This run uses the IHP SG13G2 PDK with a modified .lib file. The gates' delay, capacitance and power values were changed, so the results differ from those of the original IHP SG13G2. The other PDK files (.lef, .gds, wire RC) are unchanged.

## config.mk

```make
export PLATFORM = ihp-sg13g2
export DESIGN_NAME = logic_unit_pipe
export DESIGN_NICKNAME = d
export VERILOG_FILES = /design/src/rtl/logic_unit_pipe.sv
export SDC_FILE = /design/constraint.sdc
export NUM_CORES = 1
export LEC_CHECK = 0
export BUFFER_PORTS_ARGS = -buffer_cell sg13g2_buf_2
export CAP_MARGIN = 25
export CORE_MARGIN = 20
export CORE_UTILIZATION = 57
export CTS_CLUSTER_SIZE = 6
export DETAILED_ROUTE_END_ITERATION = 8
export LIB_FILES = /design/modified/sg13g2_stdcell_typ_1p20V_25C.lib
export PLACE_DENSITY = 0.84
export SYNTH_ARGS = -nofsm -noshare
export SYNTH_HDL_FRONTEND = slang
export SYNTH_SLANG_ARGS = --single-unit
```

## constraint.sdc

```tcl
create_clock -name clk -period 1.25 [get_ports clk]
set_input_delay 0 -clock clk [delete_from_list [all_inputs] [get_ports clk]]
set_output_delay 0 -clock clk [all_outputs]
set_load 0.02 [all_outputs]
```

## src/rtl/logic_unit_pipe.sv

```systemverilog
// Two-stage valid/ready bitwise logic unit with zr/ng flags and a completed-transfer counter.
// Stage 1 registers the operands; stage 2 computes and registers the result and flags.
module logic_unit_pipe #(
    parameter int unsigned WIDTH = 16,
    parameter int unsigned CNT_W = 16
) (
    input  logic             clk,
    input  logic             rst,
    input  logic [WIDTH-1:0] x,
    input  logic [WIDTH-1:0] y,
    input  logic [2:0]       op,
    input  logic             in_valid,
    output logic             in_ready,
    output logic [WIDTH-1:0] out,
    output logic             zr,
    output logic             ng,
    output logic             out_valid,
    input  logic             out_ready,
    output logic [CNT_W-1:0] count
);

    logic             s1_valid_q;
    logic [WIDTH-1:0] s1_x_q;
    logic [WIDTH-1:0] s1_y_q;
    logic [2:0]       s1_op_q;

    logic             out_valid_q;
    logic [WIDTH-1:0] out_q;
    logic             zr_q;
    logic             ng_q;
    logic [CNT_W-1:0] count_q;
    logic [CNT_W-1:0] count_d;

    logic             s2_ready;
    logic             s1_load;
    logic             s1_advance;
    logic [WIDTH-1:0] res;

    assign s2_ready   = !out_valid_q || out_ready;
    assign in_ready   = !s1_valid_q || s2_ready;
    // Data registers only load on a real transfer so idle X inputs never enter the pipe.
    assign s1_load    = in_ready && in_valid;
    assign s1_advance = s1_valid_q && s2_ready;

    always_comb begin
        res = '0;
        unique case (s1_op_q)
            3'b000: res = s1_x_q & s1_y_q;
            3'b001: res = s1_x_q | s1_y_q;
            3'b010: res = s1_x_q ^ s1_y_q;
            3'b011: res = ~(s1_x_q & s1_y_q);
            3'b100: res = ~(s1_x_q | s1_y_q);
            3'b101: res = ~(s1_x_q ^ s1_y_q);
            3'b110: res = ~s1_x_q;
            3'b111: res = s1_x_q;
            default: res = '0;
        endcase
    end

    always_comb begin
        count_d = count_q;
        if (out_valid_q && out_ready) begin
            count_d = count_q + CNT_W'(1);
        end
    end

    always_ff @(posedge clk or posedge rst) begin
        if (rst) begin
            s1_valid_q <= 1'b0;
            s1_x_q     <= '0;
            s1_y_q     <= '0;
            s1_op_q    <= '0;
        end else begin
            if (in_ready) begin
                s1_valid_q <= in_valid;
            end
            if (s1_load) begin
                s1_x_q  <= x;
                s1_y_q  <= y;
                s1_op_q <= op;
            end
        end
    end

    always_ff @(posedge clk or posedge rst) begin
        if (rst) begin
            out_valid_q <= 1'b0;
            out_q       <= '0;
            zr_q        <= 1'b1;
            ng_q        <= 1'b0;
            count_q     <= '0;
        end else begin
            count_q <= count_d;
            if (s2_ready) begin
                out_valid_q <= s1_valid_q;
            end
            if (s1_advance) begin
                out_q <= res;
                zr_q  <= (res == '0);
                ng_q  <= res[WIDTH-1];
            end
        end
    end

    assign out       = out_q;
    assign zr        = zr_q;
    assign ng        = ng_q;
    assign out_valid = out_valid_q;
    assign count     = count_q;

endmodule

```

## ihp-sg13g2_excerpts/config.mk

```make
# Some lines of ihp-sg13g2/config.mk
# The design's config.mk overrides what is set with ?=.
export DONT_USE_CELLS += \
sg13g2_lgcp_1 \
sg13g2_sighold \
sg13g2_slgcp_1 \
sg13g2_dfrbp_2
export IO_PLACER_V ?= Metal2
export IO_PLACER_H ?= Metal3
export CORE_MARGIN ?= 17.5
export PLACE_DENSITY ?= 0.65
export MIN_ROUTING_LAYER    ?= Metal2
export MAX_ROUTING_LAYER    ?= Metal5
```

## ihp-sg13g2_excerpts/tech.lef

```lef
# Some lines of ihp-sg13g2/lef/sg13g2_tech.lef
LAYER Metal1
  TYPE ROUTING ;
  DIRECTION HORIZONTAL ;
  PITCH 0.42 ;
  WIDTH 0.16 ;
END Metal1
LAYER Metal2
  TYPE ROUTING ;
  DIRECTION VERTICAL ;
  PITCH 0.48 ;
  WIDTH 0.20 ;
END Metal2
LAYER Metal3
  TYPE ROUTING ;
  DIRECTION HORIZONTAL ;
  PITCH 0.42 ;
  WIDTH 0.20 ;
END Metal3
LAYER Metal4
  TYPE ROUTING ;
  DIRECTION VERTICAL ;
  PITCH 0.48 ;
  WIDTH 0.20 ;
END Metal4
LAYER Metal5
  TYPE ROUTING ;
  DIRECTION HORIZONTAL ;
  PITCH 0.42 ;
  WIDTH 0.20 ;
END Metal5
# Some lines of ihp-sg13g2/lef/sg13g2_stdcell.lef
SITE CoreSite
  CLASS CORE ;
  SIZE 0.48 BY 3.78 ;
END CoreSite
```

## ihp-sg13g2_excerpts/setRC.tcl

```tcl
# Some lines of ihp-sg13g2/setRC.tcl
# kohm/um and pF/um, for estimates until the routed wires are extracted.
set_layer_rc -layer Metal2 -resistance 2.53519E-03 -capacitance 1.69121E-04
set_layer_rc -layer Metal3 -resistance 1.54329E-03 -capacitance 1.82832E-04
set_layer_rc -layer Metal4 -resistance 6.31424E-04 -capacitance 1.66454E-04
set_layer_rc -layer Metal5 -resistance 6.84051E-04 -capacitance 8.57431E-05
set_wire_rc -signal -resistance 2.07259E-03 -capacitance 1.73072E-04
set_wire_rc -clock -resistance 2.48603E-03 -capacitance 1.44812E-04
```

## ihp-sg13g2_excerpts/modified/cells.lib

```liberty
/* Modified .lib (not the original IHP SG13G2 values) */
/* Excerpt of the modified library that the flow read. Cells: for some kinds of gate, the type with
   the most total area after synthesis of run 1. Some cells of the worst setup path after synthesis
   of run 1 are included. Delay tables are given for some arcs of that path, cut to the rows and
   columns near its slews and loads. Of an arc's conditions, only those that set its delay on the
   path are kept. Further tables are examples, with their first few index points only. Everything
   else is left out. */
/* /design/modified/sg13g2_stdcell_typ_1p20V_25C.lib (modified) */
library (sg13g2_stdcell_typ_1p20V_25C) {
  delay_model : table_lookup;
  capacitive_load_unit (1,pf);
  leakage_power_unit : "1pW";
  time_unit : "1ns";
  voltage_unit : "1V";
  nom_voltage : 1.2;
  power_lut_template (POWER_7x7ds1) {
    variable_1 : input_transition_time;
    variable_2 : total_output_net_capacitance;
  }
  lu_table_template (TIMING_DELAY_7x7ds1) {
    variable_1 : input_net_transition;
    variable_2 : total_output_net_capacitance;
  }
  power_lut_template (passive_POWER_7x1ds1) {
    variable_1 : input_transition_time;
  }
  cell (sg13g2_a21o_1) {
    area : 12.7008;
    cell_leakage_power : 284.933;
    pin (X) {
      direction : "output";
      function : "((A1*A2)+B1)";
      timing () {
        related_pin : "A1";
        timing_sense : positive_unate;
        timing_type : combinational;
        cell_rise (TIMING_DELAY_7x7ds1) {
          index_1 ("0.0186, 0.0966");
          index_2 ("0.001, 0.0234");
          values ( \
            "0.0839994, 0.157518", \
            "0.121309, 0.194957" \
          );
        }
      }
    }
    pin (A1) {
      direction : "input";
      capacitance : 0.00288063;
    }
    pin (A2) {
      direction : "input";
      capacitance : 0.00297578;
    }
    pin (B1) {
      direction : "input";
      capacitance : 0.00278953;
    }
  }
  cell (sg13g2_and3_1) {
    area : 12.7008;
    cell_leakage_power : 228.793;
    pin (X) {
      direction : "output";
      function : "(A*B*C)";
      timing () {
        related_pin : "A";
        timing_sense : positive_unate;
        timing_type : combinational;
        cell_rise (TIMING_DELAY_7x7ds1) {
          index_1 ("0.0186, 0.0966");
          index_2 ("0.001, 0.0234, 0.039");
          values ( \
            "0.0907994, 0.167163, 0.211566", \
            "0.122917, 0.199796, 0.24449" \
          );
        }
      }
    }
    pin (A) {
      direction : "input";
      capacitance : 0.00276393;
    }
    pin (B) {
      direction : "input";
      capacitance : 0.00274071;
    }
    pin (C) {
      direction : "input";
      capacitance : 0.0027495;
    }
  }
  cell (sg13g2_buf_2) {
    area : 9.072;
    pin (X) {
      direction : "output";
      function : "A";
      timing () {
        related_pin : "A";
        timing_sense : positive_unate;
        timing_type : combinational;
        cell_rise (TIMING_DELAY_7x7ds1) {
          index_1 ("0.0186, 0.0966");
          index_2 ("0.001, 0.0468, 0.078");
          values ( \
            "0.0577503, 0.129988, 0.175066", \
            "0.0963137, 0.169665, 0.214693" \
          );
        }
      }
    }
    pin (A) {
      direction : "input";
      capacitance : 0.00193825;
    }
  }
  cell (sg13g2_buf_8) {
    area : 23.5872;
    cell_leakage_power : 879.716;
    pin (X) {
      direction : "output";
      function : "A";
      internal_power () {
        related_pin : "A";
        rise_power (POWER_7x7ds1) {
          index_1 ("0.0186, 0.0966");
          index_2 ("0.001, 0.1872");
          values ( \
            "0.0590496, 0.065803", \
            "0.0578864, 0.0625595" \
          );
        }
      }
    }
    pin (A) {
      direction : "input";
      capacitance : 0.00633868;
    }
  }
  cell (sg13g2_dfrbpq_1) {
    area : 48.9888;
    cell_leakage_power : 673.881;
    pin (Q) {
      direction : "output";
      function : "IQ";
      timing () {
        related_pin : "CLK";
        timing_sense : non_unate;
        timing_type : rising_edge;
        cell_rise (TIMING_DELAY_7x7ds1) {
          index_1 ("0.0186, 0.0966");
          index_2 ("0.0234, 0.039");
          values ( \
            "0.230418, 0.275467", \
            "0.27009, 0.315259" \
          );
        }
      }
    }
    pin (CLK) {
      direction : "input";
      capacitance : 0.00276968;
      internal_power () {
        rise_power (passive_POWER_7x1ds1) {
          index_1 ("0.0186, 0.0966");
          values ( \
            "0.012041, 0.0116199" \
          );
        }
      }
    }
    pin (D) {
      direction : "input";
      capacitance : 0.00141962;
    }
    pin (RESET_B) {
      direction : "input";
      capacitance : 0.00508666;
    }
    ff (IQ,IQN) {
      clear : "RESET_B'";
      clocked_on : "CLK";
      next_state : "D";
    }
  }
  cell (sg13g2_inv_1) {
    area : 5.4432;
    cell_leakage_power : 113.406;
    pin (Y) {
      direction : "output";
      function : "!(A)";
      timing () {
        related_pin : "A";
        timing_sense : negative_unate;
        timing_type : combinational;
        cell_rise (TIMING_DELAY_7x7ds1) {
          index_1 ("0.0186, 0.0966");
          index_2 ("0.001, 0.0234, 0.039");
          values ( \
            "0.0143953, 0.0594278, 0.0896959", \
            "0.0278834, 0.0891653, 0.120639" \
          );
        }
      }
    }
    pin (A) {
      direction : "input";
      capacitance : 0.00229396;
    }
  }
  cell (sg13g2_mux2_1) {
    area : 18.144;
    cell_leakage_power : 288.217;
    pin (X) {
      direction : "output";
      function : "(!S*A0)+(S*A1)";
      timing () {
        related_pin : "S";
        timing_sense : negative_unate;
        timing_type : combinational;
        when : "(A0 * !A1)";
        cell_fall (TIMING_DELAY_7x7ds1) {
          index_1 ("0.0186, 0.0966, 0.174");
          index_2 ("0.001, 0.0234");
          values ( \
            "0.142765, 0.210825", \
            "0.177152, 0.245137", \
            "0.199064, 0.266928" \
          );
        }
      }
      internal_power () {
        related_pin : "S";
        rise_power (POWER_7x7ds1) {
          index_1 ("0.0186, 0.0966");
          index_2 ("0.001, 0.0234, 0.039");
          values ( \
            "0.0139782, 0.0145643, 0.0146067", \
            "0.0138376, 0.014394, 0.0144839" \
          );
        }
      }
    }
    pin (A0) {
      direction : "input";
      capacitance : 0.00211322;
    }
    pin (A1) {
      direction : "input";
      capacitance : 0.0021923;
    }
    pin (S) {
      direction : "input";
      capacitance : 0.00383824;
    }
  }
  cell (sg13g2_nand2_1) {
    area : 7.2576;
    pin (Y) {
      direction : "output";
      function : "!(A*B)";
      timing () {
        related_pin : "B";
        timing_sense : negative_unate;
        timing_type : combinational;
        cell_rise (TIMING_DELAY_7x7ds1) {
          index_1 ("0.174, 0.3294");
          index_2 ("0.001, 0.0234, 0.039");
          values ( \
            "0.0771473, 0.196677, 0.25442", \
            "0.0983407, 0.260151, 0.332284" \
          );
        }
      }
    }
    pin (A) {
      direction : "input";
      capacitance : 0.00268391;
    }
    pin (B) {
      direction : "input";
      capacitance : 0.00276965;
    }
  }
  cell (sg13g2_nand4_1) {
    area : 10.8864;
    cell_leakage_power : 103.476;
    pin (Y) {
      direction : "output";
      function : "!(A*B*C*D)";
    }
    pin (A) {
      direction : "input";
      capacitance : 0.00267006;
    }
    pin (B) {
      direction : "input";
      capacitance : 0.00279962;
    }
    pin (C) {
      direction : "input";
      capacitance : 0.00281704;
    }
    pin (D) {
      direction : "input";
      capacitance : 0.00278939;
    }
  }
  cell (sg13g2_nor2_1) {
    area : 7.2576;
    cell_leakage_power : 168.335;
    pin (Y) {
      direction : "output";
      function : "!(A+B)";
    }
    pin (A) {
      direction : "input";
      capacitance : 0.00328393;
    }
    pin (B) {
      direction : "input";
      capacitance : 0.00315258;
    }
  }
  cell (sg13g2_nor2b_1) {
    area : 9.072;
    pin (Y) {
      direction : "output";
      function : "!(A+!B_N)";
      timing () {
        related_pin : "B_N";
        timing_sense : positive_unate;
        timing_type : combinational;
        cell_rise (TIMING_DELAY_7x7ds1) {
          index_1 ("0.0186, 0.0966, 0.174");
          index_2 ("0.001, 0.0234");
          values ( \
            "0.0675772, 0.191007", \
            "0.0991033, 0.222766", \
            "0.11937, 0.243202" \
          );
        }
      }
    }
    pin (A) {
      direction : "input";
      capacitance : 0.00315736;
    }
    pin (B_N) {
      direction : "input";
      capacitance : 0.0024472;
    }
  }
  cell (sg13g2_o21ai_1) {
    area : 9.072;
    cell_leakage_power : 263.411;
    pin (Y) {
      direction : "output";
      function : "!((A1+A2)*B1)";
      timing () {
        related_pin : "A1";
        timing_sense : negative_unate;
        timing_type : combinational;
        cell_rise (TIMING_DELAY_7x7ds1) {
          index_1 ("0.0186, 0.0966, 0.174");
          index_2 ("0.001, 0.0234, 0.039");
          values ( \
            "0.0681783, 0.2281, 0.337604", \
            "0.0972553, 0.261153, 0.370945", \
            "0.116162, 0.28944, 0.399635" \
          );
        }
      }
    }
    pin (A1) {
      direction : "input";
      capacitance : 0.00276467;
    }
    pin (A2) {
      direction : "input";
      capacitance : 0.00273929;
    }
    pin (B1) {
      direction : "input";
      capacitance : 0.0026319;
    }
  }
  cell (sg13g2_or2_1) {
    area : 9.072;
    cell_leakage_power : 248.173;
    pin (X) {
      direction : "output";
      function : "(A+B)";
      timing () {
        related_pin : "A";
        timing_sense : positive_unate;
        timing_type : combinational;
        cell_rise (TIMING_DELAY_7x7ds1) {
          index_1 ("0.0186, 0.0966");
          index_2 ("0.001, 0.0234, 0.039");
          values ( \
            "0.069331, 0.150479, 0.203902", \
            "0.115042, 0.196834, 0.250322" \
          );
        }
      }
    }
    pin (A) {
      direction : "input";
      capacitance : 0.00283906;
    }
    pin (B) {
      direction : "input";
      capacitance : 0.00264169;
    }
  }
  cell (sg13g2_xnor2_1) {
    area : 14.5152;
    cell_leakage_power : 292.15;
    pin (Y) {
      direction : "output";
      function : "!(A^B)";
      timing () {
        related_pin : "A";
        timing_sense : non_unate;
        timing_type : combinational;
        cell_rise (TIMING_DELAY_7x7ds1) {
          index_1 ("0.0186, 0.0966, 0.174");
          index_2 ("0.001, 0.0234, 0.039");
          values ( \
            "0.0467806, 0.160317, 0.237658", \
            "0.0704665, 0.187981, 0.265636", \
            "0.0851806, 0.211876, 0.290201" \
          );
        }
      }
    }
    pin (A) {
      direction : "input";
      capacitance : 0.00556557;
    }
    pin (B) {
      direction : "input";
      capacitance : 0.00503743;
    }
  }
}
```

(results with the modified .lib)
# Word-level counts from Yosys, hierarchy flattened
# Cells that the tools add are included.
[classes]
eq_ne = 7
muxes = 1
addsub = 1
n_reduce_logical = 9
n_bitwise = 7
[op_table]
columns = ["operator", "n"]
rows = [
  ["one-hot mux 16 bit (8 select lines)", 1],
  ["inverter 16 bit", 4],
  ["adder 16 x 1 -> 16 bit (second input constant)", 1],
  ["AND 16 bit", 1],
  ["logical NOT 16 bit", 1],
  ["OR 16 bit", 1],
  ["XOR 16 bit", 1],
  ["equality test 3 bit (second input constant)", 4],
  ["equality test 3 x 2 -> 1 bit (second input constant)", 2],
  ["equality test 3 x 1 -> 1 bit (second input constant)", 1],
  ["logical AND 1 bit", 3],
  ["logical NOT 3 bit", 1],
  ["logical NOT 1 bit", 2],
  ["logical OR 1 bit", 2],
]
[totals]
in_bits = 39
elab_cells = 34
out_inout_bits = 36
regBits = 71

# Logic depth before layout (Yosys ltp)
# Gate-level depths: netlist of run 1.
[depth]
depth_word = 4
ltp_mapped = 9
mapped_depth_nobuf = 6

# Worst setup path after synthesis of run 1
# OpenSTA, ideal clock, no wires.
[synth_path]
path_type = "register -> register"
from = "register out_valid_q (netlist: out_valid)"
to = "register s1_x_q[15]"
arrival_ns = 1.123
path_buffers = 3
slack_ns = 0.000
synth_period_minus_slack_ns = 1.250
setup_time_ns = 0.127
stages_incl_launch_ff = 8
required_ns = 1.123
cell_sequence = "dfrbpq_1 > buf_8 > nor2b_1 > nand2_1 > nand2_1 > buf_2 > buf_4 > mux2_1"
[synth_via]
elab_chain_cells = 4
[synth_rtl]
columns = ["element", "line", "text"]
rows = [
  ["from (decl)", "27", "logic out_valid_q;"],
  ["from (signal assigned)", "95", "out_valid_q <= s1_valid_q;"],
  ["logical NOT 1 bit", "39", "assign s2_ready = !out_valid_q || out_ready;"],
  ["logical OR 1 bit", "39", ""],
  ["logical OR 1 bit", "40", "assign in_ready = !s1_valid_q || s2_ready;"],
  ["net in_ready", "13", "output logic in_ready,"],
  ["logical AND 1 bit", "42", "assign s1_load = in_ready && in_valid;"],
  ["to (signal assigned)", "70", "s1_x_q <= '0;"],
  ["to (signal assigned)", "78", "s1_x_q <= x;"],
  ["to (decl)", "23", "logic [WIDTH-1:0] s1_x_q;"],
]
# The timed path passes the listed nets, and every way through them passes these cells.
# A chain may end at the register's enable or synchronous reset.

# Worst setup path after layout of run 1
[layout_path]
from = "register s1_op_q[1]"
to = "register zr_q (netlist: zr)"
[layout_via]
elab_chain_cells = 3
[layout_rtl]
columns = ["element", "line", "text"]
rows = [
  ["from (decl)", "25", "logic [2:0] s1_op_q;"],
  ["from (signal assigned)", "80", "s1_op_q <= op;"],
  ["equality test 3 bit (tied with other cells)", "47", "unique case (s1_op_q)"],
  ["one-hot mux 16 bit (8 select lines) (*)", "47", ""],
  ["logical NOT 16 bit (*)", "99", "zr_q <= (res == '0);"],
  ["to (signal assigned)", "99", ""],
  ["to (decl)", "29", "logic zr_q;"],
]
# Every way passes the cells marked *; elsewhere a longest branch is shown, timed or not.

# The excerpt's cells in the synthesized netlist of run 1
[synth_cell_usage]
columns = ["cell_type", "n", "total_area_um2"]
rows = [
  ["dfrbpq_1", 70, 3429.2],
  ["mux2_1", 41, 743.9],
  ["buf_8", 15, 353.8],
  ["o21ai_1", 37, 335.7],
  ["nand4_1", 24, 261.3],
  ["nor2_1", 32, 232.2],
  ["a21o_1", 17, 215.9],
  ["nor2b_1", 21, 190.5],
  ["xnor2_1", 11, 159.7],
  ["inv_1", 20, 108.9],
  ["and3_1", 7, 88.9],
  ["nand2_1", 10, 72.6],
  ["buf_2", 4, 36.3],
  ["or2_1", 4, 36.3],
  ["other types (20)", 129, 1307.9],
  ["total", 442, 7573.0],
]

# Worst setup path after synthesis of run 1, arc by arc
# OpenSTA, ideal clock, no wires.
[synth_launch]
path_type = "register -> register"
launch_clock_arrival_ns = 0.0000
[synth_arcs]
columns = ["cell_type", "arc", "edge_in_out", "input_slew_ns", "load_pF", "cell_delay_ns", "out_arrival_ns"]
rows = [
  ["dfrbpq_1", "CLK -> Q", "rise -> rise", 0.0000, 0.0264, 0.2297, 0.2297],
  ["buf_8", "A -> X", "rise -> rise", 0.1199, 0.0141, 0.1095, 0.3393],
  ["nor2b_1", "B_N -> Y", "rise -> rise", 0.0263, 0.0061, 0.0988, 0.4380],
  ["nand2_1", "B -> Y", "rise -> fall", 0.0648, 0.0254, 0.1850, 0.6230],
  ["nand2_1", "B -> Y", "fall -> rise", 0.1805, 0.0020, 0.0833, 0.7063],
  ["buf_2", "A -> X", "rise -> rise", 0.0606, 0.0279, 0.1213, 0.8276],
  ["buf_4", "A -> X", "rise -> rise", 0.0704, 0.0387, 0.1336, 0.9612],
  ["mux2_1", "S -> X", "rise -> fall", 0.0581, 0.0014, 0.1615, 1.1227],
]
[synth_capture]
arrival_ns = 1.1227
required_ns = 1.1227
slack_ns = 0.0000

(results with the modified .lib)
==> results of run 1 <==
metrics by stage:
step           hold WS [ns]  total power, mW
5_1_grt               0.221             9.11
4_1_cts               0.240             8.74
3_3_place_gp          0.195             5.95
3_5_place_dp          0.185             6.02
6_report              0.254             8.80
2_1_floorplan         0.109             5.52
logic make-up (layout without fill, tap and decap cells):
kind of cell    Yosys count  after routing  synth area share, %
xor+xnor                 16             16                 3.07
flops                    70             70                 45.3
simple gates            154            154                 19.3
buf+inv                  80            259                 11.7
mux                      41             41                 9.82
compound gates           81             81                 10.8
routing by layer:
layer,GRT usage [%],vias to the layer above,routed length [µm]
Metal2,22.1,1719,7950
Metal5,0,-,2
Metal3,13.2,133,6620
Metal1,-,1937,-
Metal4,0.288,2,660
cell type report:
class	count	area (µm²)
clock buffer	27	537
fill	484	3060
inverter	23	134
multi-input combinational	292	3330
sequential	70	3430
timing repair buffer	209	2090
timing repair:
item | CTS | global route
gates cloned | 0 | 0
hold buffers | 39 | 0
endpoints found under the hold margin | 43 | 0
gates resized for setup | 8 | 18
setup endpoints to repair | 5 | 40
setup buffers | 0 | 2
pin swaps | 3 | 16
cells in the final DEF, fill, tap and decap left out:
master and count:
sg13g2_a21o_1 17, sg13g2_a21oi_1 19, sg13g2_a221oi_1 1, sg13g2_a22oi_1 7
sg13g2_and2_1 2, sg13g2_and3_1 7, sg13g2_and4_1 4, sg13g2_buf_1 73
sg13g2_buf_2 91, sg13g2_buf_4 16, sg13g2_buf_8 17, sg13g2_dfrbpq_1 68
sg13g2_dfrbpq_2 2, sg13g2_dlygate4sd3_1 39, sg13g2_inv_1 20, sg13g2_inv_2 2
sg13g2_inv_4 1, sg13g2_mux2_1 41, sg13g2_nand2_1 9, sg13g2_nand2_2 4
sg13g2_nand2b_1 3, sg13g2_nand3_1 22, sg13g2_nand4_1 24, sg13g2_nor2_1 29
sg13g2_nor2_2 3, sg13g2_nor2b_1 21, sg13g2_nor2b_2 1, sg13g2_nor3_1 7
sg13g2_nor3_2 1, sg13g2_nor4_1 6, sg13g2_nor4_2 6, sg13g2_o21ai_1 37
sg13g2_or2_1 3, sg13g2_or2_2 1, sg13g2_or3_1 1, sg13g2_xnor2_1 11
sg13g2_xor2_1 5
registers in the layout, indices dropped and copies added (netlist names):
| register | count |
|---|---|
| out_valid | 1 |
| count | 16 |
| out | 16 |
| zr | 1 |
| s1_valid_q | 1 |
| s1_op_q | 3 |
| s1_x_q | 16 |
| s1_y_q | 16 |
worst max-delay path: cells and delay by family, from the launching register on:
kind,cells,cell delay [ns]
DFF,1,0.22
and+or+nand+nor,4,0.55
AOI/OAI and AO/OA,2,0.17
buffers and inverters,2,0.21
report_power, final:
part,internal (mW),switching [mW],total (mW)
combinational,1.22,0.867,2.09
sequential,3.87,0.269,4.14
clock,1.99,0.581,2.57
final timing paths:
kind,from,to,slack (ns),cells after the start
max,s1_op_q[1],zr,-0.01,8
min,y[5],s1_y_q[5],0.25,3
max reg2reg,s1_op_q[1],zr,-0.01,8
min reg2reg,count[15],count[15],0.28,1
max in group asynchronous,rst,s1_y_q[8],0.42,5
min in group asynchronous,rst,out_valid,0.36,3
==> impl_results.rst, run 1 <==
.. list-table::
   :header-rows: 1

   * - Metric
     - Value
   * - Count of placed standard cells in the final layout, fillers left out
     - 621
   * - Worst Path Required
     - 1.43 ns
   * - Post-CTS clock slew at the launch and capture registers of the worst setup and hold paths
     - 0.03 ns
   * - Antenna-violating nets left
     - 0
   * - Synth-to-layout area growth
     - 25.7%
   * - Area post-placement
     - 8200 µm²
   * - Die Y-Extent
     - between 150 and 200 µm
   * - Standard cell core area
     - 12600 µm²
   * - Critical setup path kind
     - flip-flop to flip-flop
   * - Number of levels in the clock H-tree
     - 4
   * - Die Footprint
     - around 24000 µm²
   * - Worst Max-Slew Pin Slew
     - 0.233 ns
   * - Fraction of post-synthesis cell area in the top cell type by area
     - 45.3%
   * - Summed instance area of the synthesized netlist
     - 7570 µm²
   * - Setup slack of the critical path after layout
     - -0.0145 ns
   * - Most used flip-flop cell after synthesis
     - sg13g2_dfrbpq_1
   * - Total wire length after detailed routing
     - 15.2 mm
   * - Final estimated routing congestion in global placement
     - 0.533
   * - Clock tree skew after final layout
     - around 0.0034 ns
   * - Global-route wire length before repair
     - about 24 mm
   * - Hold Fails Final Rpt
     - 0
   * - Starting density of the core
     - 60.2%
   * - Finished Core Util
     - between 70% and 80%
   * - Post-Place Worst Slack
     - -0.0421 ns
   * - Final critical path time including I/O delays and setup
     - approximately 1.3 ns
   * - IR drop worst, VDD
     - 0.0118 V
   * - Arrival time at the worst endpoint
     - 1.44 ns
   * - Synth Warn #
     - 1
   * - Startpoint types
     - flip-flop
   * - Cell total after placement
     - 553
   * - Worst-skew pair later-pin latency
     - 0.31 ns
   * - Post-route clock period utilization
     - 101%
   * - Initial DRC Count
     - between 300 and 400
   * - Register bit count reported by yosys
     - 70
   * - Syn nets
     - 481
   * - Layout net count
     - 652
   * - Top cell types by occurrence after synthesis
     - 70 x sg13g2_dfrbpq_1, 41 x sg13g2_mux2_1, 37 x sg13g2_o21ai_1
   * - Port-buffer cells
     - 74
   * - Pins over their slew limit
     - 0
   * - CTS tree
     - built
   * - Via count
     - 3791
   * - Setup TNS Final
     - -0.0145 ns
   * - Initial DRT Pass Iterations
     - 5
   * - Post-DP HPWL
     - 11.0 mm
   * - Post-detailed-route DRC marker count
     - 0
   * - Failing checks
     - fanout limit, setup timing
   * - Critical-path top delay cell
     - sg13g2_dfrbpq_2
   * - Floorplan row count
     - 29
   * - Class of the tightest hold or removal check
     - input pin to flip-flop
   * - Diode count
     - 0
   * - RSZ-0062 raised after global routing
     - true
   * - Maximum number of pins on one net before global-route repair
     - 17
   * - Number of max-fanout violations in the final report
     - 1
   * - Number of max-cap violations
     - 0
   * - Maximum number of buffers from clock root to sink
     - 2
   * - Gate count after technology mapping
     - 442
   * - Most used cell along the critical path
     - sg13g2_a22oi_1
   * - Detail-routed via count per cell
     - 6.10
   * - Initial antenna violation count
     - 0
   * - Post-Layout Inst Area
     - 9520 µm²
   * - Worst path max stage delay
     - 0.22 ns
   * - CTS Root Buffer Type
     - sg13g2_buf_4
   * - Mean Syn Cell Area
     - 17.1 µm²
   * - Number of clock buffers inserted by TritonCTS
     - 17
   * - Vias in the first global route
     - about 3700
   * - Pwr dens
     - 925 nW/µm²
   * - Lkg Pwr
     - between 400 and 500 nW
   * - GR Overflow Total
     - 0
   * - Largest fanout on the critical path
     - 8
   * - Post-synthesis sequential area ratio
     - 45.3%
   * - Post-synth top area cell
     - sg13g2_dfrbpq_1
   * - Cells along the critical path
     - buf_4 > buf_1 > nor2_2 > a22oi_1 > and3_1 > nor4_1 > and4_1 > a22oi_1
   * - Cell types occupying the most area after synthesis
     - sg13g2_dfrbpq_1 45%, sg13g2_mux2_1 9.8%, sg13g2_buf_8 4.7%, sg13g2_o21ai_1 4.4%, sg13g2_nand4_1 3.5%
   * - Number of well-tap cells placed
     - 0
   * - Relative slew slack
     - between 90% and 100%
   * - Horizontal die dimension
     - 155 µm
   * - CTS Sinks
     - 70
   * - Dominant cell by count in the synthesized netlist
     - sg13g2_dfrbpq_1
   * - Setup crit end kind
     - flip-flop
   * - Max Clock Freq
     - 791 MHz
   * - Total GRT Usage
     - between 8 and 9%
   * - Count of pins on the block boundary
     - 75
   * - Status
     - finished with violations
   * - Count of unique library cells instantiated by Yosys
     - 34
   * - Fraction of final layout cells sized beyond drive strength 1
     - 23.3%
   * - Routed length per instance
     - 24.5 µm
   * - Number of failing setup endpoints in the final timing report
     - 1
No activity file was read; power rests on OpenSTA's default activity.
==> run 2: changes to the inputs <==
--- a/config.mk
+++ b/config.mk
@@ -10,3 +10,4 @@
 export CORE_MARGIN = 20
-export CORE_UTILIZATION = 57
+export CORE_UTILIZATION = 58
+export CTS_BUF_LIST = sg13g2_buf_8
 export CTS_CLUSTER_SIZE = 6
@@ -14,3 +15,3 @@
 export LIB_FILES = /design/modified/sg13g2_stdcell_typ_1p20V_25C.lib
-export PLACE_DENSITY = 0.84
+export PLACE_DENSITY = 0.85
 export SYNTH_ARGS = -nofsm -noshare
--- a/constraint.sdc
+++ b/constraint.sdc
@@ -3,2 +3,2 @@
 set_output_delay 0 -clock clk [all_outputs]
-set_load 0.02 [all_outputs]
+set_load 0.1 [all_outputs]
(results with the modified .lib)
==> run 2 against run 1 <==
The flow still finishes with violations (fanout limit, setup timing). Register-to-register slack about the same. Flip-flop and latch count stayed put. Clock power down 15%. Combinational power increased by 35%. Power is 3.9% higher. Sequential share of layout area rose by 0.84 points. Largest power group unchanged.
==> impl_results.rst, run 2 (synthesized netlist as in run 1, its figures left out) <==
.. list-table::
   :header-rows: 1

   * - Metric
     - Value
   * - Switching pwr
     - 2.48 mW (+44%)
   * - Worst path max stage delay
     - 0.21 ns (about the same)
   * - Count of pins on the block boundary
     - 75 (unchanged)
   * - Worst path bufs/invs
     - 1 (-1)
   * - Most used cell along the critical path
     - sg13g2_o21ai_1
   * - Post-CTS clock slew at the launch and capture registers of the worst setup and hold paths
     - 0.03 ns (about the same)
   * - Leading cell type in the layout, fill and taps excluded
     - sg13g2_buf_2
   * - Critical-path top delay cell
     - sg13g2_dfrbpq_2
   * - Detail-routed via count per cell
     - 6.19 (+1.4%)
   * - Count of placed standard cells in the final layout, fillers left out
     - 601 (-3.2%)
   * - Total wire length after detailed routing
     - 15.1 mm (-1.2%)
   * - CTS tree
     - built
   * - Initial antenna violation count
     - 0 (unchanged)
   * - Pins over their slew limit
     - 0 (unchanged)
   * - Vias in the first global route
     - 3680 (-0.19%)
   * - Worst hold path stage count
     - 3 (unchanged)
   * - Number of failing setup endpoints in the final timing report
     - 1 (unchanged)
   * - Die Footprint
     - 23800 µm² (-1.3%)
   * - Smallest hold slack
     - 0.0211 ns (-0.233 ns)
   * - Commonest cells after routing, fill and taps aside
     - 88 x sg13g2_buf_2, 68 x sg13g2_dfrbpq_1, 58 x sg13g2_buf_1
   * - Die Y-Extent
     - 154 µm (-0.64%)
   * - Final estimated routing congestion in global placement
     - 0.501 (-6.1%)
   * - Setup slack of the critical path after layout
     - -0.00675 ns (+0.00776 ns)
   * - Initial DRC Count
     - 295 (-9.2%)
   * - Tot Pwr
     - 9.14 mW (+3.9%)
   * - Routed length per instance
     - 25.0 µm (+2.1%)
   * - Max Clock Freq
     - 796 MHz (+0.62%)
   * - Worst path depth
     - 7 (-1)
   * - Post-route clock period utilization
     - 101% (-0.62 points)
   * - IR drop worst, VDD
     - 0.0151 V (+28%)
   * - Final critical path time including I/O delays and setup
     - 1.26 ns (-0.00776 ns)
   * - GR Overflow Total
     - 0 (unchanged)
   * - Class of the tightest hold or removal check
     - input pin to flip-flop
   * - Cells along the critical path
     - buf_1 > or3_1 > o21ai_1 > o21ai_1 > a221oi_1 > and4_1 > a22oi_1
   * - Total GRT Usage
     - 8.62% (about the same)
   * - Number of levels in the clock H-tree
     - 4 (unchanged)
   * - Synth-to-layout area growth
     - 22.8%
   * - Layout net count
     - 632 (-3.1%)
   * - Horizontal die dimension
     - 154 µm (-0.64%)
   * - Clock tree skew after final layout
     - 0.00324 ns (-0.000142 ns)
   * - Cell family with most CP delay
     - compound AO/OA/AOI/OAI gates
   * - Internal power of the cells
     - 6.66 mW (-5.9%)
   * - Pwr dens
     - 983 nW/µm² (+6.3%)
   * - Number of clock buffers inserted by TritonCTS
     - 17 (unchanged)
   * - Startpoint types
     - flip-flop
   * - Hold Fails Final Rpt
     - 0 (unchanged)
   * - CTS Root Buffer Type
     - sg13g2_buf_8
   * - Status
     - finished with violations
   * - Cell total after placement
     - 532 (-3.8%)
   * - Path depth of the worst reg2reg path
     - 7 (-1)
   * - Post-DP HPWL
     - 11.1 mm (+1.6%)
   * - Sequential cell area in the final layout
     - 3430 µm² (unchanged)
   * - Arrival time at the worst endpoint
     - 1.34 ns (-0.10 ns)
   * - Number of max-fanout violations in the final report
     - 1 (unchanged)
   * - Share of total power in the clock network
     - 23.9% (-5.3 points)
   * - Floorplan row count
     - 29 (unchanged)
   * - Post-detailed-route DRC marker count
     - 0 (unchanged)
   * - Worst Max-Slew Pin Slew
     - 0.260 ns (+0.0275 ns)
   * - RSZ-0062 raised after global routing
     - true
   * - Sequential power share
     - 45.3% (-1.7 points)
   * - Starting density of the core
     - 60.7% (+0.51 points)
   * - Critical setup path kind
     - flip-flop to flip-flop
   * - Fraction of final layout cells sized beyond drive strength 1
     - 22.8% (-0.55 points)
   * - Antenna-violating nets left
     - 0 (unchanged)
   * - Lkg Pwr
     - 502 nW (+0.52%)
   * - Number of well-tap cells placed
     - 0 (unchanged)
   * - CTS Sinks
     - 70 (unchanged)
   * - Power share of the combinational group
     - 30.9% (+7.1 points)
   * - Setup crit end kind
     - flip-flop
   * - Number of max-cap violations
     - 0 (unchanged)
   * - Maximum number of pins on one net before global-route repair
     - 17 (unchanged)
   * - Combined area of the multi-input logic cells
     - 3360 µm² (+1.1%)
   * - Standard cell core area
     - 12500 µm² (-0.84%)
   * - Share of total power consumed by net switching
     - 27.1% (+7.6 points)
   * - Via count
     - 3722 (-1.8%)
   * - Finished Core Util
     - 74.6% (-1.1 points)
   * - Relative slew slack
     - 89.6% (-1.1 points)
   * - Maximum number of buffers from clock root to sink
     - 2 (unchanged)
   * - Fill cell count
     - 507 (+4.8%)
   * - Port-buffer cells
     - 74 (unchanged)
   * - Worst-skew pair later-pin latency
     - 0.21 ns (-0.10 ns)
   * - Worst Path Required
     - 1.33 ns (-0.10 ns)
   * - Largest fanout on the critical path
     - 7 (-1)
   * - Diode count
     - 0 (unchanged)
   * - Failing checks
     - fanout limit, setup timing
   * - Global-route wire length before repair
     - 23.6 mm (about the same)
   * - Initial DRT Pass Iterations
     - 4 (-1)
## run 2: cell types whose count changed in the layout (fill, tap and decap cells not counted), sizes merged
| cell | delta |
|---|---|
| buf | -27 |
| dlygate4sd3 | -3 |
| inv | +10 |
## run 2: power groups by stage
stage / registers, mW / clock network (mW) / logic (mW)
6_report: 4.14 / 2.18 / 2.82
5_1_grt: 4.18 / 2.29 / 2.95
4_1_cts: 4.14 / 2.20 / 2.76
3_5_place_dp: 4.16 / 0 / 2.59
3_3_place_gp: 4.13 / 0 / 2.53
2_1_floorplan: 4.90 / 0 / 1.43
## run 2: metal layers
layer / routed length [µm] / vias to the layer above / GRT usage (%)
Metal5: 0 / - / 0
Metal4: 700 / 0 / 0.0964
Metal3: 6120 / 145 / 12.2
Metal2: 8230 / 1683 / 23.6
Metal1: - / 1894 / -
## run 2: what timing repair did
action,CTS,global route
resized for setup,14,14
cloned,0,0
hold endpoints to repair,36,0
endpoints found under the setup margin,3,18
hold buffers,36,0
pin swaps,5,14
setup buffers,2,4
## run 2: final timing paths
kind / startpoint / to / slack, ns
worst max-delay path: s1_op_q[1] / zr / -0.007
worst min-delay path: out_ready / count[0] / 0.02
worst max register to register: s1_op_q[1] / zr / -0.007
worst min register to register: out[9] / out[9] / 0.28
max in group asynchronous: rst / s1_y_q[14] / 0.68
min in group asynchronous: rst / s1_y_q[5] / 0.04
## run 2: final cells by class
class	instances	share of cell area, %
flip-flops and latches	70	36.9
multi-input cells	292	36.1
repair buffers	189	20.6
clock buffers	17	4.31
inverters	23	1.44
clock inverters	10	0.585
## run 2: through the flow
stage               TNS [ns]  instance area (µm²)  setup WS, ns
floorplan             -14.71                 7640        -0.386
finish              -0.00675                 9300      -0.00675
detailed placement   -0.0919                 8050       -0.0615
global route          -0.135                 9300       -0.0596
global placement     -0.0171                 8050       -0.0171
CTS                        0                 9190       0.00128
## run 2: worst register-to-register path, stage by stage (launching register included)
cell	delay [ns]
sg13g2_dfrbpq_2	0.21
sg13g2_buf_1	0.11
sg13g2_or3_1	0.20
sg13g2_o21ai_1	0.06
sg13g2_o21ai_1	0.11
sg13g2_a221oi_1	0.18
sg13g2_and4_1	0.19
sg13g2_a22oi_1	0.05
==> run 3: changes to the inputs <==
clock period = 1.2 ns   (was 1.25 ns; I/O delays follow)
(results with the modified .lib)
==> run 3 against run 2 <==
The run still ends with fanout limit, setup timing unresolved. Global-route usage hardly changed. Via count grew 4.0%. Die area is the same. Flip-flop and latch count stayed put. Register-to-register slack worse by 0.097 ns. Largest cell class unchanged.
==> impl_results.rst, run 3 (synthesized netlist as in run 1, its figures left out) <==
.. list-table::
   :header-rows: 1

   * - Metric
     - Value
   * - Status
     - finished with violations
   * - Failing checks
     - fanout limit, setup timing
   * - Antenna-violating nets left
     - 0 (unchanged)
   * - Hold Fails Final Rpt
     - 0 (unchanged)
   * - Global-route wire length before repair
     - 23.4 mm (-0.91%)
   * - Post-CTS clock slew at the launch and capture registers of the worst setup and hold paths
     - 0.03 ns (about the same)
   * - Count of pins on the block boundary
     - 75 (unchanged)
   * - Arrival time at the worst endpoint
     - 1.38 ns (+0.04 ns)
   * - IR drop worst, VDD
     - 0.0136 V (-9.5%)
   * - Fraction of final layout cells sized beyond drive strength 1
     - 25.6% (+2.8 points)
   * - Worst path max stage delay
     - 0.22 ns (about the same)
   * - Number of failing setup endpoints in the final timing report
     - 2 (+1)
   * - CTS tree
     - built
   * - Worst path bufs/invs
     - 2 (+1)
   * - Number of max-cap violations
     - 0 (unchanged)
   * - Vias in the first global route
     - 3716 (+0.98%)
   * - Pwr dens
     - 1010 nW/µm² (+3.0%)
   * - Routed length per instance
     - 24.9 µm (-0.68%)
   * - Post-Place Worst Slack
     - -0.171 ns (-0.110 ns)
   * - Worst Path Required
     - 1.28 ns (-0.05 ns)
   * - Final critical path time including I/O delays and setup
     - 1.30 ns (+0.0470 ns)
   * - Lkg Pwr
     - 473 nW (-5.8%)
   * - Critical setup path kind
     - flip-flop to flip-flop
   * - Initial DRC Count
     - 371 (+26%)
   * - Setup slack of the critical path after layout
     - -0.104 ns (-0.0970 ns)
   * - Most used cell along the critical path
     - sg13g2_nand4_1
   * - Largest fanout on the critical path
     - 4 (-3)
   * - Post-detailed-route DRC marker count
     - 0 (unchanged)
   * - Horizontal die dimension
     - 154 µm (unchanged)
   * - Clock tree skew after final layout
     - 0.00328 ns (+0.0000423 ns)
   * - Total GRT Usage
     - 8.59% (-0.025 points)
   * - CTS Root Buffer Type
     - sg13g2_buf_8
   * - Pins over their slew limit
     - 0 (unchanged)
   * - Commonest cells after routing, fill and taps aside
     - 95 x sg13g2_buf_2, 69 x sg13g2_buf_1, 63 x sg13g2_dfrbpq_1
   * - Die Footprint
     - 23800 µm² (unchanged)
   * - Number of levels in the clock H-tree
     - 4 (unchanged)
   * - Number of clock buffers inserted by TritonCTS
     - 17 (unchanged)
   * - Cell family with most CP delay
     - simple AND/OR/NAND/NOR gates
   * - Relative slew slack
     - 90.8% (+1.2 points)
   * - Port-buffer cells
     - 74 (unchanged)
   * - Number of well-tap cells placed
     - 0 (unchanged)
   * - Detail-routed via count per cell
     - 6.20 (+0.14%)
   * - Max Clock Freq
     - 767 MHz (-3.6%)
   * - Critical-path top delay cell
     - sg13g2_dfrbpq_2
   * - CTS Sinks
     - 70 (unchanged)
   * - Final estimated routing congestion in global placement
     - 0.513 (+2.5%)
   * - Standard cell core area
     - 12500 µm² (unchanged)
   * - GR Overflow Total
     - 0 (unchanged)
   * - Die Y-Extent
     - 154 µm (unchanged)
   * - Class of the tightest hold or removal check
     - input pin to flip-flop
   * - Maximum number of buffers from clock root to sink
     - 2 (unchanged)
   * - Setup TNS Final
     - -0.130 ns (-0.123 ns)
   * - Initial DRT Pass Iterations
     - 4 (unchanged)
   * - Layout net count
     - 655 (+3.6%)
   * - Maximum number of pins on one net before global-route repair
     - 17 (unchanged)
   * - Startpoint types
     - flip-flop
   * - Floorplan row count
     - 29 (unchanged)
   * - Starting density of the core
     - 60.7% (unchanged)
   * - Worst-skew pair later-pin latency
     - 0.21 ns (about the same)
   * - Post-route clock period utilization
     - 109% (+8.1 points)
   * - Number of max-fanout violations in the final report
     - 1 (unchanged)
   * - Diode count
     - 0 (unchanged)
   * - Cells along the critical path
     - or2_1 > buf_2 > buf_1 > a21o_1 > nand4_1 > nand4_1 > nor4_1 > a22oi_1
   * - Worst Max-Slew Pin Slew
     - 0.231 ns (-0.0297 ns)
   * - Initial antenna violation count
     - 0 (unchanged)
   * - Total wire length after detailed routing
     - 15.5 mm (+3.1%)
   * - RSZ-0062 raised after global routing
     - true
   * - Post-DP HPWL
     - 11.2 mm (+0.81%)
   * - Synth-to-layout area growth
     - 26.9%
   * - Setup crit end kind
     - flip-flop
   * - Via count
     - 3870 (+4.0%)
   * - Leading cell type in the layout, fill and taps excluded
     - sg13g2_buf_2
## run 3: cell count changes in the layout (fill, tap and decap cells not counted), sizes merged
| cell | before | now |
|---|---|---|
| dlygate4sd3 | 36 | 35 |
| buf | 170 | 194 |
## run 3: routing by layer
layer   vias up  track usage [%]  wire (µm)
Metal3      179             12.0       6100
Metal4        4            0.193        875
Metal1     1944                -          -
Metal5        -                0         22
Metal2     1743             23.7       8520
## run 3: what timing repair did
action / 4_1_cts / 5_1_grt
hold buffers: 35 / 0
setup buffers: 2 / 11
resized for setup: 14 / 31
hold endpoints to repair: 35 / 0
endpoints found under the setup margin: 5 / 23
pin swaps: 7 / 15
## run 3: cell type report
cell class	instances	area [µm²]
Clock inverter	10	54.4
Sequential cell	70	3440
Clock buffer	17	401
Inverter	23	134
Timing Repair Buffer	212	2210
Multi-Input combinational cell	292	3360
Fill cell	486	2860
## run 3: path summary, 6_finish.rpt
kind                             from          to  slack (ns)  depth (start not counted)
max in group asynchronous         rst   out_valid        0.64                          4
max                        s1_op_q[1]          zr       -0.10                          8
min in group asynchronous         rst   s1_y_q[4]        0.23                          3
max reg2reg                s1_op_q[1]          zr       -0.10                          8
min reg2reg                   out[10]     out[10]        0.28                          2
min                          in_valid  s1_valid_q        0.02                          2
## run 3: stage by stage
stage	power, mW	util [%]	std cells	cell area [µm²]	hold WS [ns]
global placement	7.02	65.9	550	8210	0.197
floorplan	6.61	-	442	7670	0.109
finish	9.72	77.0	624	9610	0.0154
detailed placement	7.10	65.9	550	8210	0.198
CTS	9.56	75.0	614	9360	0.00156
global route	10.0	77.0	624	9610	0.00227
## run 3: power by group
group	switching, mW	internal [mW]	total, mW
logic	1.74	1.40	3.14
clock network	0.594	1.67	2.27
registers	0.284	4.04	4.32
total	2.61	7.11	9.72
